## config.mk

```make
export PLATFORM = asap7
export DESIGN_NAME = fibo_seq_engine
export DESIGN_NICKNAME = d
export VERILOG_FILES = /design/src/rtl/fibo_pkg.sv /design/src/rtl/fibo_add_stage.sv /design/src/rtl/fibo_seq_engine.sv
export SDC_FILE = /design/constraint.sdc
export NUM_CORES = 1
export LEC_CHECK = 0
export ABC_AREA = 1
export BUFFER_PORTS_ARGS = -buffer_cell BUFx2_ASAP7_75t_R
export CAP_MARGIN = 20
export CORE_AREA = 1 1 11.9 12.1
export CORNER = BC
export DETAILED_ROUTE_END_ITERATION = 12
export DIE_AREA = 0 0 12.9 13.1
export GPL_TIMING_DRIVEN = 0
export MAX_ROUTING_LAYER = M5
export PLACE_DENSITY = 0.56
export RECOVER_POWER = 100
export SETUP_SLACK_MARGIN = 40.0
export SYNTH_ARGS = -nofsm -noshare
export SYNTH_HDL_FRONTEND = slang
export SYNTH_SLANG_ARGS = --single-unit
export TNS_END_PERCENT = 1
```

## constraint.sdc

```tcl
# times in ps, capacitances in fF
create_clock -name clk -period 247 [get_ports clk]
set_input_delay 24.7 -clock clk [delete_from_list [all_inputs] [get_ports clk]]
set_output_delay 24.7 -clock clk [all_outputs]
set_load 10 [all_outputs]
```

## src/rtl/fibo_pkg.sv

```systemverilog
// Shared types and constants for the Fibonacci/Lucas sequence engine.
// Seeds are plain integers and are sized to the datapath width where they are used.
package fibo_pkg;

  typedef enum logic [1:0] {
    StIdle,
    StLoad,
    StStream,
    StFinish
  } state_e;

  localparam logic MODE_FIB   = 1'b0;
  localparam logic MODE_LUCAS = 1'b1;

  localparam int unsigned FIB_T0 = 0;
  localparam int unsigned FIB_T1 = 1;
  localparam int unsigned LUC_T0 = 2;
  localparam int unsigned LUC_T1 = 1;

  function automatic int unsigned seed_t0(input logic mode);
    return (mode == MODE_LUCAS) ? LUC_T0 : FIB_T0;
  endfunction

  function automatic int unsigned seed_t1(input logic mode);
    return (mode == MODE_FIB) ? FIB_T1 : LUC_T1;
  endfunction

endpackage

```

## src/rtl/fibo_add_stage.sv

```systemverilog
// Combinational WIDTH-bit unsigned adder that also returns the carry out.
// The carry out marks a wrapped sum.
module fibo_add_stage #(
  parameter int unsigned WIDTH = 8
) (
  input  logic [WIDTH-1:0] a,
  input  logic [WIDTH-1:0] b,
  output logic [WIDTH-1:0] sum,
  output logic             carry_out
);

  always_comb begin
    {carry_out, sum} = {1'b0, a} + {1'b0, b};
  end

endmodule

```

## src/rtl/fibo_seq_engine.sv

```systemverilog
// Streams terms T0..Tn of a Fibonacci or Lucas sequence over valid/ready.
// The final term is registered on data, together with a sticky wrap flag and a done pulse.
module fibo_seq_engine
  import fibo_pkg::*;
#(
  parameter int unsigned WIDTH = 8,
  parameter int unsigned CNT_W = 4
) (
  input  logic             clk,
  input  logic             rst_n,
  input  logic             start,
  input  logic             mode,
  input  logic [CNT_W-1:0] count,
  output logic             busy,
  output logic             done,
  output logic [WIDTH-1:0] data,
  output logic             ovf,
  output logic             term_valid,
  output logic [WIDTH-1:0] term_data,
  input  logic             term_ready
);

  state_e           state_q;
  logic [WIDTH-1:0] a_q;
  logic [WIDTH-1:0] b_q;
  logic [WIDTH-1:0] sum;
  logic             carry_out;
  // Taint bits: set when a register holds a term derived from a wrapped sum.
  logic             a_c_q;
  logic             b_c_q;
  logic [CNT_W-1:0] n_q;
  logic [CNT_W-1:0] idx_q;
  logic             mode_q;
  logic             handshake;

  fibo_add_stage #(
    .WIDTH(WIDTH)
  ) u_add (
    .a        (a_q),
    .b        (b_q),
    .sum      (sum),
    .carry_out(carry_out)
  );

  assign handshake = term_valid & term_ready;
  assign term_data = a_q;

  always_ff @(posedge clk or negedge rst_n) begin
    if (!rst_n) begin
      state_q    <= StIdle;
      a_q        <= '0;
      b_q        <= '0;
      a_c_q      <= 1'b0;
      b_c_q      <= 1'b0;
      n_q        <= '0;
      idx_q      <= '0;
      mode_q     <= MODE_FIB;
      busy       <= 1'b0;
      done       <= 1'b0;
      data       <= '0;
      ovf        <= 1'b0;
      term_valid <= 1'b0;
    end else begin
      unique case (state_q)
        StIdle: begin
          done <= 1'b0;
          if (start) begin
            n_q     <= count;
            mode_q  <= mode;
            ovf     <= 1'b0;
            busy    <= 1'b1;
            state_q <= StLoad;
          end
        end
        StLoad: begin
          a_q        <= WIDTH'(seed_t0(mode_q));
          b_q        <= WIDTH'(seed_t1(mode_q));
          a_c_q      <= 1'b0;
          b_c_q      <= 1'b0;
          idx_q      <= '0;
          term_valid <= 1'b1;
          state_q    <= StStream;
        end
        StStream: begin
          if (handshake) begin
            ovf <= ovf | a_c_q;
            // Compare before increment so the largest index never wraps idx_q.
            if (idx_q == n_q) begin
              data       <= a_q;
              busy       <= 1'b0;
              done       <= 1'b1;
              term_valid <= 1'b0;
              state_q    <= StFinish;
            end else begin
              a_q   <= b_q;
              a_c_q <= b_c_q;
              b_q   <= sum;
              b_c_q <= carry_out | a_c_q | b_c_q;
              idx_q <= idx_q + CNT_W'(1);
            end
          end
        end
        StFinish: begin
          done    <= 1'b0;
          state_q <= StIdle;
        end
        default: begin
          state_q <= StIdle;
        end
      endcase
    end
  end

endmodule

```

## asap7_excerpts/config.mk

```make
# From asap7/config.mk (excerpt)
# A value set with ?= is a default, which the design's own settings replace.
export DONT_USE_CELLS          = *x1p*_ASAP7* *xp*_ASAP7*
export DONT_USE_CELLS          += SDF* ICG*
export IO_PLACER_H             ?= M4
export IO_PLACER_V             ?= M5
export PLACE_DENSITY ?= 0.60
export MIN_ROUTING_LAYER       ?= M2
export MIN_CLK_ROUTING_LAYER   ?= M4
export MAX_ROUTING_LAYER       ?= M7
```

## asap7_excerpts/tech.lef

```lef
# From asap7/lef/asap7_tech_1x_201209.lef (excerpt)
LAYER M2
  TYPE ROUTING ;
  DIRECTION HORIZONTAL ;
  WIDTH 0.018 ;
  PITCH 0.045 0.036 ;
END M2
LAYER M3
  TYPE ROUTING ;
  DIRECTION VERTICAL ;
  PITCH 0.036 ;
  WIDTH 0.018 ;
END M3
LAYER M4
  TYPE ROUTING ;
  DIRECTION HORIZONTAL ;
  PITCH 0.048 ;
  WIDTH 0.024 ;
END M4
LAYER M5
  TYPE ROUTING ;
  DIRECTION VERTICAL ;
  PITCH 0.048 ;
  WIDTH 0.024 ;
END M5
LAYER M6
  TYPE ROUTING ;
  DIRECTION HORIZONTAL ;
  PITCH 0.064 ;
  WIDTH 0.032 ;
END M6
LAYER M7
  TYPE ROUTING ;
  DIRECTION VERTICAL ;
  PITCH 0.064 ;
  WIDTH 0.032 ;
  TYPE ROUTING ;
  DIRECTION VERTICAL ;
END M7
# From asap7/lef/asap7sc7p5t_28_R_1x_220121a.lef (excerpt)
SITE asap7sc7p5t
  CLASS CORE ;
  SIZE 0.054 BY 0.270 ;
END asap7sc7p5t
```

## asap7_excerpts/setRC.tcl

```tcl
# From asap7/setRC.tcl (excerpt)
# Resistance in kohm and capacitance in fF, per um of wire. Final timing uses extracted values instead.
set_layer_rc -layer M2 -resistance 4.62311E-02 -capacitance 1.84542E-01
set_layer_rc -layer M3 -resistance 3.63251E-02 -capacitance 1.53955E-01
set_layer_rc -layer M4 -resistance 2.03083E-02 -capacitance 1.89434E-01
set_layer_rc -layer M5 -resistance 1.93005E-02 -capacitance 1.71593E-01
set_layer_rc -layer M6 -resistance 1.18619E-02 -capacitance 1.76146E-01
set_layer_rc -layer M7 -resistance 1.25311E-02 -capacitance 1.47030E-01
set_wire_rc -signal -resistance 3.23151E-02 -capacitance 1.73323E-01
set_wire_rc -clock -resistance 5.13971E-02 -capacitance 1.44549E-01
```

## asap7_excerpts/cells.lib

```liberty
/* Parts of the Liberty data used for synthesis and timing (excerpt, values as in the source). It
   holds, for a selection of cell families, the type with the most total area after synthesis of run
   1. Some cells of the worst setup path after layout of run 1 are included. Some of that path's
   arcs have their delay table, in full. Of an arc's conditions, only those that set its delay on
   the path are kept. Further tables are examples, with their first few index points only. Units and
   nominal conditions, the same in each file, are given once. Other cells, attributes and tables are
   omitted. */
/* asap7/lib/NLDM/asap7sc7p5t_AO_RVT_FF_nldm_211120.lib.gz */
library (asap7sc7p5t_AO_RVT_FF_nldm_211120) {
  delay_model : table_lookup;
  capacitive_load_unit (1,ff);
  leakage_power_unit : "1pW";
  time_unit : "1ps";
  voltage_unit : "1V";
  input_threshold_pct_fall : 50;
  input_threshold_pct_rise : 50;
  nom_temperature : 0;
  nom_voltage : 0.77;
  output_threshold_pct_fall : 50;
  output_threshold_pct_rise : 50;
  slew_lower_threshold_pct_fall : 10;
  slew_lower_threshold_pct_rise : 10;
  slew_upper_threshold_pct_fall : 90;
  slew_upper_threshold_pct_rise : 90;
  operating_conditions (PVT_0P77V_0C) {
    process : 1;
    temperature : 0;
    voltage : 0.77;
  }
  lu_table_template (delay_template_7x7_x1) {
    variable_1 : input_net_transition;
    variable_2 : total_output_net_capacitance;
  }
  cell (AO21x1_ASAP7_75t_R) {
    area : 0.08748;
    pin (Y) {
      direction : output;
      function : "(A1 * A2) + (B)";
      max_capacitance : 46.08;
      timing () {
        related_pin : "B";
        timing_sense : positive_unate;
        timing_type : combinational;
        when : "(!A1 * A2)";
        cell_fall (delay_template_7x7_x1) {
          index_1 ("5, 10, 20, 40, 80, 160, 320");
          index_2 ("0.72, 1.44, 2.88, 5.76, 11.52, 23.04, 46.08");
          values ( \
            "14.9859, 17.1689, 20.9613, 27.8794, 41.2786, 67.9014, 121.083", \
            "16.1007, 18.2854, 22.0666, 28.9953, 42.4014, 69.0261, 122.209", \
            "18.1893, 20.3957, 24.1997, 31.1317, 44.5267, 71.1549, 124.335", \
            "21.4145, 23.7052, 27.5874, 34.5734, 48.0512, 74.688, 127.859", \
            "26.231, 28.6314, 32.6428, 39.769, 53.2913, 80.0352, 133.199", \
            "33.7709, 36.3984, 40.5847, 47.8101, 61.3779, 88.0961, 141.433", \
            "45.2899, 48.1824, 52.787, 60.49, 74.245, 101.124, 154.347" \
          );
        }
      }
    }
    pin (A1) {
      direction : input;
      capacitance : 0.620008;
    }
    pin (A2) {
      direction : input;
      capacitance : 0.634173;
    }
    pin (B) {
      direction : input;
      capacitance : 0.634463;
    }
  }
}
/* asap7/lib/NLDM/asap7sc7p5t_INVBUF_RVT_FF_nldm_220122.lib.gz */
library (asap7sc7p5t_INVBUF_RVT_FF_nldm_211120) {
  cell (INVx1_ASAP7_75t_R) {
    area : 0.04374;
    leakage_power () {
      value : 32.6162;
    }
    pin (Y) {
      direction : output;
      function : "!A";
      max_capacitance : 46.08;
    }
    pin (A) {
      direction : input;
      capacitance : 0.683716;
    }
  }
}
/* asap7/lib/NLDM/asap7sc7p5t_OA_RVT_FF_nldm_211120.lib.gz */
library (asap7sc7p5t_OA_RVT_FF_nldm_211120) {
  cell (OAI21x1_ASAP7_75t_R) {
    area : 0.11664;
    leakage_power () {
      value : 91.5746;
    }
    pin (Y) {
      direction : output;
      function : "(!A1 * !A2) + (!B)";
      max_capacitance : 46.08;
    }
    pin (A1) {
      direction : input;
      capacitance : 1.23921;
    }
    pin (A2) {
      direction : input;
      capacitance : 1.07892;
    }
    pin (B) {
      direction : input;
      capacitance : 1.37889;
    }
  }
}
/* asap7/lib/NLDM/asap7sc7p5t_SIMPLE_RVT_FF_nldm_211120.lib.gz */
library (asap7sc7p5t_SIMPLE_RVT_FF_nldm_250407) {
  lu_table_template (delay_template_7x7) {
    variable_1 : input_net_transition;
    variable_2 : total_output_net_capacitance;
  }
  cell (NOR2x1_ASAP7_75t_R) {
    area : 0.08748;
    cell_leakage_power : 45.8729;
    leakage_power () {
      value : 45.8729;
    }
    pin (Y) {
      direction : output;
      function : "(!A * !B)";
      max_capacitance : 46.08;
      timing () {
        related_pin : "B";
        timing_sense : negative_unate;
        timing_type : combinational;
        cell_rise (delay_template_7x7) {
          index_1 ("5, 10, 20, 40, 80, 160, 320");
          index_2 ("0.72, 1.44, 2.88, 5.76, 11.52, 23.04, 46.08");
          values ( \
            "5.97304, 7.93538, 11.7201, 19.1487, 33.8854, 63.3077, 122.093", \
            "7.35075, 9.4301, 13.2457, 20.7021, 35.4657, 64.9064, 123.721", \
            "9.11875, 11.9025, 16.3684, 23.8618, 38.6546, 68.128, 126.977", \
            "11.4874, 15.1058, 20.9371, 30.0901, 45.1159, 74.5354, 133.43", \
            "14.5919, 19.3293, 27.0275, 39.0425, 57.5385, 87.6138, 146.398", \
            "18.7822, 24.9336, 34.8863, 50.7146, 75.1764, 112.421, 172.605", \
            "24.3169, 32.3296, 45.2711, 65.9873, 98.0907, 147.468, 222.148" \
          );
        }
      }
    }
    pin (A) {
      direction : input;
      capacitance : 1.08944;
    }
    pin (B) {
      direction : input;
      capacitance : 1.10419;
    }
  }
}
/* asap7/lib/NLDM/asap7sc7p5t_SEQ_RVT_FF_nldm_220123.lib */
library (asap7sc7p5t_SEQ_RVT_FF_nldm_220123) {
  power_lut_template (passive_power_template_7x1) {
    variable_1 : input_transition_time;
  }
  cell (DFFASRHQNx1_ASAP7_75t_R) {
    area : 0.37908;
    leakage_power () {
      value : 190.671;
    }
    pin (QN) {
      direction : output;
      function : "IQN";
      max_capacitance : 46.08;
    }
    pin (CLK) {
      direction : input;
      capacitance : 0.503152;
      internal_power () {
        when : "(!D * !RESETN * !SETN * !QN)";
        rise_power (passive_power_template_7x1) {
          index_1 ("5, 10");
          values ( \
            "0.3345, 0.32966" \
          );
        }
      }
    }
    pin (D) {
      direction : input;
      capacitance : 0.623429;
    }
    pin (RESETN) {
      direction : input;
      capacitance : 0.802909;
    }
    pin (SETN) {
      direction : input;
      capacitance : 1.16446;
    }
    ff (IQN,IQNN) {
      clear : "!SETN";
      clocked_on : "CLK";
      next_state : "!D";
      preset : "!RESETN";
    }
  }
}
```

[The excerpt's cells in the synthesized netlist of run 1]
Cells by type
  DFFASRHQNx1: count 41, total area 15.542 um2
  NOR2x1: count 28, total area 2.449 um2
  OAI21x1: count 21, total area 2.449 um2
  INVx1: count 43, total area 1.881 um2
  AO21x1: count 19, total area 1.662 um2
  other types (21): count 93, total area 10.979 um2
  total: count 245, total area 34.963 um2

[Worst setup path after layout of run 1, arc by arc]
Extracted parasitics: loads include the wires, and delays are computed at the effective capacitance, not at the whole load.
Launch
  path kind: flip-flop to flip-flop
  clock arrival at the launching flip-flop: 42.1 ps
Arcs
  DFFASRHQNx1: arc CLK to QN, transitions rise to rise, input wire delay 0.0 ps, input slew 18.5 ps, fanout 2, load 2.17 fF, cell delay 47.2 ps
  INVx2: arc A to Y, transitions rise to fall, input wire delay 0.2 ps, input slew 23.3 ps, fanout 2, load 1.83 fF, cell delay 8.1 ps
  NOR2x1: arc B to Y, transitions fall to rise, input wire delay 0.1 ps, input slew 10.1 ps, fanout 9, load 9.25 fF, cell delay 29.3 ps
  INVx1: arc A to Y, transitions rise to fall, input wire delay 0.7 ps, input slew 59.8 ps, fanout 3, load 2.68 fF, cell delay 20.4 ps
  AO21x1: arc B to Y, transitions fall to fall, input wire delay 0.1 ps, input slew 26.4 ps, fanout 2, load 2.02 fF, cell delay 22.9 ps
  INVx2: arc A to Y, transitions fall to rise, input wire delay 0.1 ps, input slew 13.9 ps, fanout 4, load 5.63 fF, cell delay 13.2 ps
  NOR2x1: arc B to Y, transitions rise to fall, input wire delay 0.4 ps, input slew 20.2 ps, fanout 5, load 6.60 fF, cell delay 24.2 ps
  BUFx6f: arc A to Y, transitions fall to fall, input wire delay 0.7 ps, input slew 43.6 ps, fanout 10, load 13.24 fF, cell delay 26.1 ps
  OAI22x1: arc A1 to Y, transitions fall to rise, input wire delay 2.1 ps, input slew 17.8 ps, fanout 1, load 0.84 fF, cell delay 10.1 ps
End of the path
  arrival time: 247.9 ps
  data required time: 275.0 ps
  setup slack: 27.1 ps

==> results.py, run 1 <==
metrics = {
    "cells_and_area": {
        "stdcell_count": 417,
        "syn_to_final_growth_pct": 22.89,
        "drive_gt1_frac": 0.2849,
        "final_nets": 346,
        "n_fill_cell": 596,
        "antennaDiodeCount": 0,
        "final_core_util": 0.3665,
        "fin_area_um2": 42.97,
    },
    "synth": {
        "avgSynthCellArea_um2": 0.1427,
        "synth-simple-area-share": 0.1735,
        "synthTopCellsByArea": "DFFASRHQNx1, NOR2x1, OAI21x1",
        "synth-xor-area-share": 0.05963,
        "synthFlopType": "DFFASRHQNx1",
        "ys_ff_latch": 41,
        "synth_comb_area_leader": "compound AO/OA/AOI/OAI gates",
        "synth_top_area_share": 0.4445,
        "synth_area_leader_cell": "DFFASRHQNx1",
        "synthTopCellsByCount": "INVx1, DFFASRHQNx1, NOR2x1",
        "synth_area_um2": 34.96,
        "synth-async-reset-ratio": 1.000,
        "yosysSeqAreaShare": 0.4445,
        "synth_cell_type_count": 26,
        "synth_cells": 245,
        "ys_warn_count": 1,
        "synth_most_common_cell": "INVx1",
        "synthAdderAreaFrac": 0.005838,
        "synth_compound_area_frac": 0.2239,
    },
    "clock_network": {
        "insertion_delay_ps": 42,
        "clk_path_buf_depth": 2,
        "cts_resized": 0,
        "cts_htree_levels": 2,
        "cts_sinks": 41,
        "path_clk_slew_ps": 19,
        "clockRootBuffer": "BUFx4",
        "cts_inserted_buffers": 5,
        "cts_tree": "built",
    },
    "routing": {
        "wirelength_um": 618,
        "via_count": 2283,
        "first_pass_iters": 2,
        "viasPerCell": 5.475,
        "wl_per_cell_um": 1.482,
        "drt-initial-drc-count": 33,
        "drc_errors": 0,
        "ant_nets": 0,
    },
    "floorplanning": {
        "fp.dieW_um": 12.90,
        "ios": 29,
        "chipHeight_um": 13.10,
        "die_area_um2": 169.0,
        "start_util": 0.2983,
        "core-area_um2": 117.2,
        "row_count": 40,
    },
    "worst_setup_path": {
        "startpoint": "state_q[0]",
        "reg2reg_from": "state_q[0]",
        "max_stage_delay_ps": 47,
        "path_cells": "INVx2, NOR2x1, INVx1, AO21x1, INVx2, NOR2x1, BUFx6f, OAI22x1",
        "cp_data_arrival_time_ps": 248,
        "start_kind": "flip-flop",
        "critPathSlowestCell": "DFFASRHQNx1",
        "path_class": "flip-flop to flip-flop",
        "crit_path_max_fanout": 10,
        "path_delay_family": "buffers and inverters",
        "path_buf_inv": 4,
        "endpoint_kind": "flip-flop",
        "worstPathRequired_ps": 275,
    },
    "placed_design": {
        "dp_hpwl_um": 451.7,
        "placed_cell_area_um2": 41.09,
        "portBuffers": 28,
        "dpl.cell_count": 393,
        "gp_congestion": 0.5373,
    },
    "run_status": {
        "status": "finished clean",
    },
    "timing": {
        "skew_ps": 2.570,
        "rsz0062_at_grt": "yes",
        "worst_pin_slew_ps": 141.6,
        "max_freq_ghz": 4.548,
        "setup_viol": 0,
        "fin_crit_ps": 219.9,
        "report.final.slew_viol_count": 0,
        "relSlewSlack": 0.5576,
        "post-route-period-util": 0.8902,
        "hold_viol": 0,
        "fin_setup_tns_ps": 0,
    },
    "power_and_ir_drop": {
        "vdd_drop_max_uv": 14060,
        "powerDensity_nw_per_um2": 34150,
        "power.leakage_nw": 20.99,
    },
    "grt": {
        "grt_max_degree": 42,
        "grtUsageTotal": 0.06348,
        "grt_pass1_vias": 2165,
        "grt_first_pass_wirelength_um": 1040,
        "overflow": 0,
    },
    "min_path": {
        "hp-class": "primary input to async pin",
    },
    "flow_run": {
        "max_cap_violations": 0,
    },
}
## worst reg2reg max path, stage by stage, from the launching register on
cell	delay, ps
DFFASRHQNx1	47
INVx2	8
NOR2x1	29
INVx1	21
AO21x1	23
INVx2	13
NOR2x1	25
BUFx6f	27
OAI22x1	12
## per-stage QoR
step / setup WS (ps) / hold slack (ps) / power, mW
floorplan: 40.88 / 7.797 / 1.176
global placement: 41.42 / 37.37 / 1.288
detailed placement: 40.85 / 37.57 / 1.292
CTS: 40.99 / 3.093 / 1.455
global route: 20.76 / 2.795 / 1.522
finish: 27.12 / 2.514 / 1.467
## final cells by class
type	instances	area (µm²)	share of cell area
Multi-Input combinational cell	146	16.01	0.3726
Sequential cell	41	15.54	0.3617
Timing Repair Buffer	44	3.353	0.07805
Tap cell	80	2.333	0.05429
Inverter	46	2.041	0.04751
Tie cell	41	1.793	0.04174
Buffer	11	1.064	0.02477
Clock buffer	7	0.7582	0.01765
Clock inverter	1	0.07290	0.001697
## cells by family (layout without fill, tap and decap cells)
family          count (synthesis)  in the layout
buf+inv                        57            109
xor+xnor                       13             13
simple gates                   64             64
compound gates                 68             68
other cells                     1             41
fa+ha+maj                       1              1
flops                          41             41
## metal layers
layer	track usage	wire [µm]
M7	-	0
M6	-	0
M5	0.01739	20
M4	0.01540	43
M3	0.09869	296
M2	0.1068	257
## layout by cell type, fill, tap and decap left out, types with 10 or more instances in the layout
| master | instances |
|---|---|
| BUFx3 | 10 |
| INVx1 | 44 |
| TIEHIx1 | 41 |
| BUFx2 | 44 |
| NAND2x1 | 17 |
| OAI22x1 | 13 |
| DFFASRHQNx1 | 41 |
| AO21x1 | 19 |
| OAI21x1 | 21 |
| NOR2x1 | 30 |
## state kept, by name, indices dropped and copies added, names as in the netlist, 2 cells and up
register and flops:
b_q 8, idx_q 4, term_data 8, n_q 4, data 8, state_q 2
## timing repair
| item | in CTS | in global routing |
|---|---|---|
| hold buffers | 5 | 0 |
| hold endpoints to repair | 5 | 0 |
| pin swaps | 0 | 2 |
| setup buffers | 1 | 10 |
| endpoints found under the setup margin | 12 | 28 |
## report_power, final
part           leakage [nW]  switching (mW)  internal, mW
logic                  16.0           0.556         0.340
clock network         0.625          0.0843        0.0741
registers              4.34          0.0799         0.334
total                  21.0           0.720         0.747
## worst paths after layout
kind / cells after the start / end / slack (ps)
worst min-delay path: 1 / n_q[1] / 3
worst min register to register: 1 / a_c_q / 37
worst max-delay path: 8 / a_c_q / 27
min in group clk: 3 / n_q[3] / 4
worst max register to register: 8 / a_c_q / 27
max in group asynchronous: 1 / data[2] / 214
(Power assumes the default switching activity.)
==> run 2: changes to the inputs <==
--- a/config.mk
+++ b/config.mk
@@ -8,10 +8,10 @@
 export ABC_AREA = 1
 export BUFFER_PORTS_ARGS = -buffer_cell BUFx2_ASAP7_75t_R
 export CAP_MARGIN = 20
-export CORE_AREA = 1 1 11.9 12.1
+export CORE_AREA = 1.5 1.5 12.4 12.6
 export CORNER = BC
 export DETAILED_ROUTE_END_ITERATION = 12
-export DIE_AREA = 0 0 12.9 13.1
+export DIE_AREA = 0 0 13.9 14.1
 export GPL_TIMING_DRIVEN = 0
 export MAX_ROUTING_LAYER = M5
 export PLACE_DENSITY = 0.56
==> run 2 against run 1 <==
Against the previous run:
- die area is 16% higher
- sequential cell count stayed put
- worst hold slack worse by 0.11 ps
- fmax rose by 0.53%
- register-to-register slack hardly changed
- via count shrank 1.9%
- sequential power about the same
==> results.py, run 2 (synthesis results as in run 1) <==
metrics = {
    "run_status": {
        "status": "finished clean",
    },
    "cells_and_area": {
        "final_nets": 342,
        "final_core_util": 0.3660,
        "mostFrequentLayoutCell": "INVx1",
        "most-common-layout-cells": "INVx1, BUFx2, DFFASRHQNx1, TIEHIx1, NOR2x1",
        "antennaDiodeCount": 0,
        "n_fill_cell": 581,
        "drive_gt1_frac": 0.2793,
        "syn_to_final_growth_pct": 22.73,
    },
    "placed_design": {
        "portBuffers": 28,
        "dp_hpwl_um": 465.6,
        "gp_congestion": 0.5201,
    },
    "flow_run": {
        "max_cap_violations": 0,
    },
    "clock_network": {
        "cts_inserted_buffers": 5,
        "cts_tree": "built",
        "cts_resized": 0,
        "path_clk_slew_ps": 21,
        "clockRootBuffer": "BUFx4",
        "clk_path_buf_depth": 2,
        "insertion_delay_ps": 44,
        "cts_htree_levels": 2,
        "cts_sinks": 41,
    },
    "timing": {
        "setup_viol": 0,
        "post-route-period-util": 0.8855,
        "rsz0062_at_grt": "yes",
        "report.final.slew_viol_count": 0,
        "fin_crit_ps": 218.7,
        "fin_setup_tns_ps": 0,
        "worst_pin_slew_ps": 144.2,
        "hold_viol": 0,
        "whs_ps": 2.404,
        "relSlewSlack": 0.5492,
        "max_freq_ghz": 4.572,
        "skew_ps": 3.793,
    },
    "floorplanning": {
        "row_count": 40,
        "core-area_um2": 117.2,
        "start_util": 0.2983,
        "fp.dieW_um": 13.90,
        "chipHeight_um": 14.10,
        "ios": 29,
        "die_area_um2": 196.0,
    },
    "power_and_ir_drop": {
        "powerDensity_nw_per_um2": 34910,
        "p_total_mw": 1.498,
        "power.leakage_nw": 20.81,
        "vdd_drop_max_uv": 11220,
    },
    "worst_setup_path": {
        "path_buf_inv": 2,
        "worstPathRequired_ps": 277,
        "max_stage_delay_ps": 48,
        "critPathSlowestCell": "DFFASRHQNx1",
        "path_delay_family": "simple AND/OR/NAND/NOR gates",
        "crit_path_max_fanout": 10,
        "endpoint_kind": "flip-flop",
        "start_kind": "flip-flop",
        "path_class": "flip-flop to flip-flop",
        "path_cells": "INVx2, NOR2x1, AND3x4, NAND2x1, BUFx6f, AO21x1",
        "cp_data_arrival_time_ps": 248,
    },
    "grt": {
        "grt_first_pass_wirelength_um": 1045,
        "grt_max_degree": 42,
        "overflow": 0,
        "grt_pass1_vias": 2143,
        "grtUsageTotal": 0.05342,
    },
    "routing": {
        "drt-initial-drc-count": 26,
        "wirelength_um": 624,
        "viasPerCell": 5.424,
        "wl_per_cell_um": 1.511,
        "via_count": 2240,
        "ant_nets": 0,
        "drc_errors": 0,
        "first_pass_iters": 3,
    },
    "min_path": {
        "hp-class": "primary input to flip-flop",
    },
}
[run 2: cell types whose count changed in the layout (fill, tap and decap cells not counted)]
| cell | delta |
|---|---|
| INVx2 | +1 |
| INVx1 | -1 |
| INVx3 | -1 |
| INVx5 | +1 |
| BUFx12 | +1 |
| BUFx3 | -3 |
| BUFx2 | -3 |
| BUFx6f | +1 |
[run 2: repair_timing]
item | in CTS | in global routing
pin swaps | 0 | 1
setup buffers | 1 | 6
hold buffers | 5 | 0
endpoints found under the setup margin | 12 | 28
endpoints found under the hold margin | 5 | 0
[run 2: final timing paths]
kind,startpoint,slack (ps),endpoint,cells past startpoint
setup reg to reg,state_q[0],28,data[6],6
hold reg to reg,a_c_q,38,a_c_q,1
hold / removal,count[3],2,n_q[3],3
max in group asynchronous,rst_n,211,data[2],1
min in group asynchronous,rst_n,4,n_q[2],1
setup / recovery,state_q[0],28,data[6],6
[run 2: metal layers]
metal  share of wire  track usage  vias to the layer above  routed length (µm)
M1                 -            -                      895                   -
M2              0.43      0.09255                     1264                 267
M3              0.48      0.07880                       62                 299
M4             0.056      0.01363                       19                  35
M5             0.034      0.01586                        0                  21
M6                 0            -                        0                   0
M7                 0            -                        -                   0
[run 2: cell type report]
| type | count | area [µm²] | share of cell area |
|---|---|---|---|
| tap | 80 | 2.333 | 0.05437 |
| multi-input combinational | 146 | 16.01 | 0.3731 |
| clock buffer | 7 | 0.9185 | 0.02141 |
| buffer | 11 | 1.137 | 0.02650 |
| tie | 41 | 1.793 | 0.04179 |
| clock inverter | 1 | 0.1021 | 0.002379 |
| sequential | 41 | 15.54 | 0.3622 |
| inverter | 46 | 2.056 | 0.04791 |
| timing repair buffer | 40 | 3.018 | 0.07034 |
[run 2: report_power, final]
part	total [mW]	internal, mW	switching [mW]
registers	0.412	0.333	0.0787
clock network	0.188	0.0973	0.0905
logic	0.898	0.342	0.556
total	1.50	0.773	0.725
[run 2: stage by stage]
| stage | cell area [µm²] | setup slack (ps) | std cells |
|---|---|---|---|
| 2_1_floorplan | 36.71 | 40.88 | 285 |
| 3_3_place_gp | 41.09 | 39.72 | 393 |
| 3_5_place_dp | 41.09 | 40.84 | 393 |
| 4_1_cts | 42.56 | 41.19 | 407 |
| 5_1_grt | 42.91 | 19.65 | 413 |
| 6_report | 42.91 | 28.27 | 413 |
[run 2: worst reg2reg max path, delay by kind of cell (launching register included)]
family / cells / stage delay, ps
AO/OA/AOI/OAI: 1 / 16
buffers and inverters: 2 / 40
flip-flops: 1 / 48
AND/OR/NAND/NOR: 3 / 101
==> run 3: changes to the inputs <==
--- a/config.mk
+++ b/config.mk
@@ -8,13 +8,13 @@
 export ABC_AREA = 1
 export BUFFER_PORTS_ARGS = -buffer_cell BUFx2_ASAP7_75t_R
 export CAP_MARGIN = 20
-export CORE_AREA = 1.5 1.5 12.4 12.6
+export CORE_AREA = 1 1 11.9 12.1
 export CORNER = BC
 export DETAILED_ROUTE_END_ITERATION = 12
-export DIE_AREA = 0 0 13.9 14.1
+export DIE_AREA = 0 0 12.9 13.1
 export GPL_TIMING_DRIVEN = 0
 export MAX_ROUTING_LAYER = M5
-export PLACE_DENSITY = 0.56
+export PLACE_DENSITY = 0.58
 export RECOVER_POWER = 100
 export SETUP_SLACK_MARGIN = 40.0
 export SYNTH_ARGS = -nofsm -noshare
==> constraint.sdc (replaced) <==
# times in ps, capacitances in fF
create_clock -name clk -period 190 [get_ports clk]
set_input_delay 19 -clock clk [delete_from_list [all_inputs] [get_ports clk]]
set_output_delay 19 -clock clk [all_outputs]
set_load 10 [all_outputs]
==> run 3 against run 2 <==
Against the previous run:
- the run now ends with hold timing unresolved
- sequential share of layout area decreased by 1.6 points
- die area decreased by 14%
- clock skew decreased by 1.5 ps
- register-to-register slack got worse by 27 ps
- clock power about the same
- combinational power increased by 44%
- cell count increased by 3.4%
- power increased by 34%
- sequential power increased by 30%
- non-clock buffer count increased by 14
- first-iteration DRC count decreased by 65%
- critical path depth unchanged
==> results.py, run 3 (synthesis results as in run 1) <==
metrics = {
    "power_and_ir_drop": {
        "power.leakage_nw": 23.24,
        "powerDensity_nw_per_um2": 44650,
        "vdd_drop_max_uv": 16020,
    },
    "flow_run": {
        "max_cap_violations": 0,
    },
    "timing": {
        "fin_setup_tns_ps": 0,
        "report.final.slew_viol_count": 0,
        "worst_pin_slew_ps": 144.7,
        "max_freq_ghz": 5.294,
        "rsz0062_at_grt": "yes",
        "setup_viol": 0,
        "post-route-period-util": 0.9942,
        "whs_ps": -2.098,
        "hold_viol": 10,
        "relSlewSlack": 0.5479,
        "fin_crit_ps": 188.9,
        "skew_ps": 2.265,
    },
    "clock_network": {
        "clk_path_buf_depth": 2,
        "cts_sinks": 41,
        "cts_inserted_buffers": 5,
        "cts_htree_levels": 2,
        "clockRootBuffer": "BUFx4",
        "cts_tree": "built",
        "path_clk_slew_ps": 17,
        "insertion_delay_ps": 42,
    },
    "grt": {
        "grt_pass1_vias": 2311,
        "grtUsageTotal": 0.06397,
        "overflow": 0,
        "grt_max_degree": 42,
        "grt_first_pass_wirelength_um": 1060,
    },
    "routing": {
        "drt-initial-drc-count": 9,
        "ant_nets": 0,
        "first_pass_iters": 3,
        "wirelength_um": 631,
        "wl_per_cell_um": 1.478,
        "drc_errors": 0,
        "via_count": 2353,
        "viasPerCell": 5.511,
    },
    "floorplanning": {
        "fp.dieW_um": 12.90,
        "die_area_um2": 169.0,
        "row_count": 40,
        "ios": 29,
        "chipHeight_um": 13.10,
        "start_util": 0.2983,
        "core-area_um2": 117.2,
    },
    "cells_and_area": {
        "drive_gt1_frac": 0.3401,
        "most-common-layout-cells": "BUFx2, DFFASRHQNx1, TIEHIx1, INVx1, NOR2x1",
        "final_nets": 356,
        "antennaDiodeCount": 0,
        "syn_to_final_growth_pct": 28.52,
        "mostFrequentLayoutCell": "BUFx2",
        "stdcell_count": 427,
    },
    "worst_setup_path": {
        "start_kind": "flip-flop",
        "endpoint_kind": "flip-flop",
        "crit_path_max_fanout": 10,
        "cp_data_arrival_time_ps": 218,
        "path_class": "flip-flop to flip-flop",
        "worstPathRequired_ps": 219,
    },
    "run_status": {
        "violations": "hold timing",
        "status": "complete, but fails checks",
    },
    "min_path": {
        "hp-class": "primary input to async pin",
    },
    "placed_design": {
        "gp_congestion": 0.5404,
        "dp_hpwl_um": 450,
        "portBuffers": 28,
        "dpl.cell_count": 393,
    },
}
## run 3: cell types whose count changed in the layout (fill, tap and decap cells not counted), moves of 3 or more
cell | previous run | this run
NOR2x1 | 30 | 27
BUFx6f | 2 | 10
INVx3 | 0 | 3
NOR2x2 | 1 | 4
INVx2 | 3 | 6
INVx1 | 43 | 36
BUFx3 | 7 | 14
## run 3: critical path: stages, from the launching register on
cell         delay, ps
DFFASRHQNx1         55
XOR2x2              32
NOR2x2              10
NAND2x2             11
NAND2x1             23
BUFx6f              26
OAI22x1             14
## run 3: area by class of cell
class / instances / area, µm²
tie cells: 41 / 1.793
fillers: 603 / 72.29
inverters: 46 / 2.245
multi-input cells: 146 / 16.24
flip-flops and latches: 41 / 15.54
repair buffers: 54 / 4.768
well taps: 80 / 2.333
clock buffers: 8 / 0.7290
plain buffers: 11 / 1.283
## run 3: final timing paths
check                           slack, ps      endpoint  cells past startpoint  startpoint
worst max-delay path                    1  term_data[4]                      6    idx_q[0]
worst min-delay path                   -2        n_q[2]                      1       rst_n
worst max register to register          1  term_data[4]                      6    idx_q[0]
worst min register to register         38         a_c_q                      1       a_c_q
max in group asynchronous             158        b_q[4]                      1       rst_n
min in group clk                       12        n_q[1]                      4    count[1]
## run 3: stage by stage
stage / instance area (µm²) / setup WS (ps) / utilization / power [mW]
4_1_cts: 43.57 / 0.6676 / 0.3716 / 1.941
2_1_floorplan: 36.74 / -1.141 / - / 1.531
5_1_grt: 44.94 / -3.279 / 0.3833 / 2.081
3_5_place_dp: 41.12 / -16.54 / 0.3507 / 1.681
3_3_place_gp: 41.12 / -15.78 / 0.3507 / 1.675
6_report: 44.94 / 1.097 / 0.3833 / 2.007
## run 3: repair_timing
action | CTS | global route
hold buffers | 10 | 0
endpoints found under the setup margin | 43 | 49
pin swaps | 3 | 4
gates resized for setup | 6 | 45
setup buffers | 9 | 7
cloned | 0 | 0
hold endpoints to repair | 5 | 0
## run 3: routing by layer
layer / wire [µm] / vias up / global-route usage
M1: - / 923 / -
M2: 264 / 1321 / 0.1065
M3: 309 / 87 / 0.09961
M4: 35 / 22 / 0.01564
M5: 21 / 0 / 0.01839
M6: 0 / 0 / -
M7: 0 / - / -
## run 3: where the power goes
group          total, mW  internal [mW]  switching [mW]
logic               1.29          0.521           0.764
clock network      0.188         0.0834           0.104
registers          0.534          0.434          0.0997
total               2.01           1.04           0.968
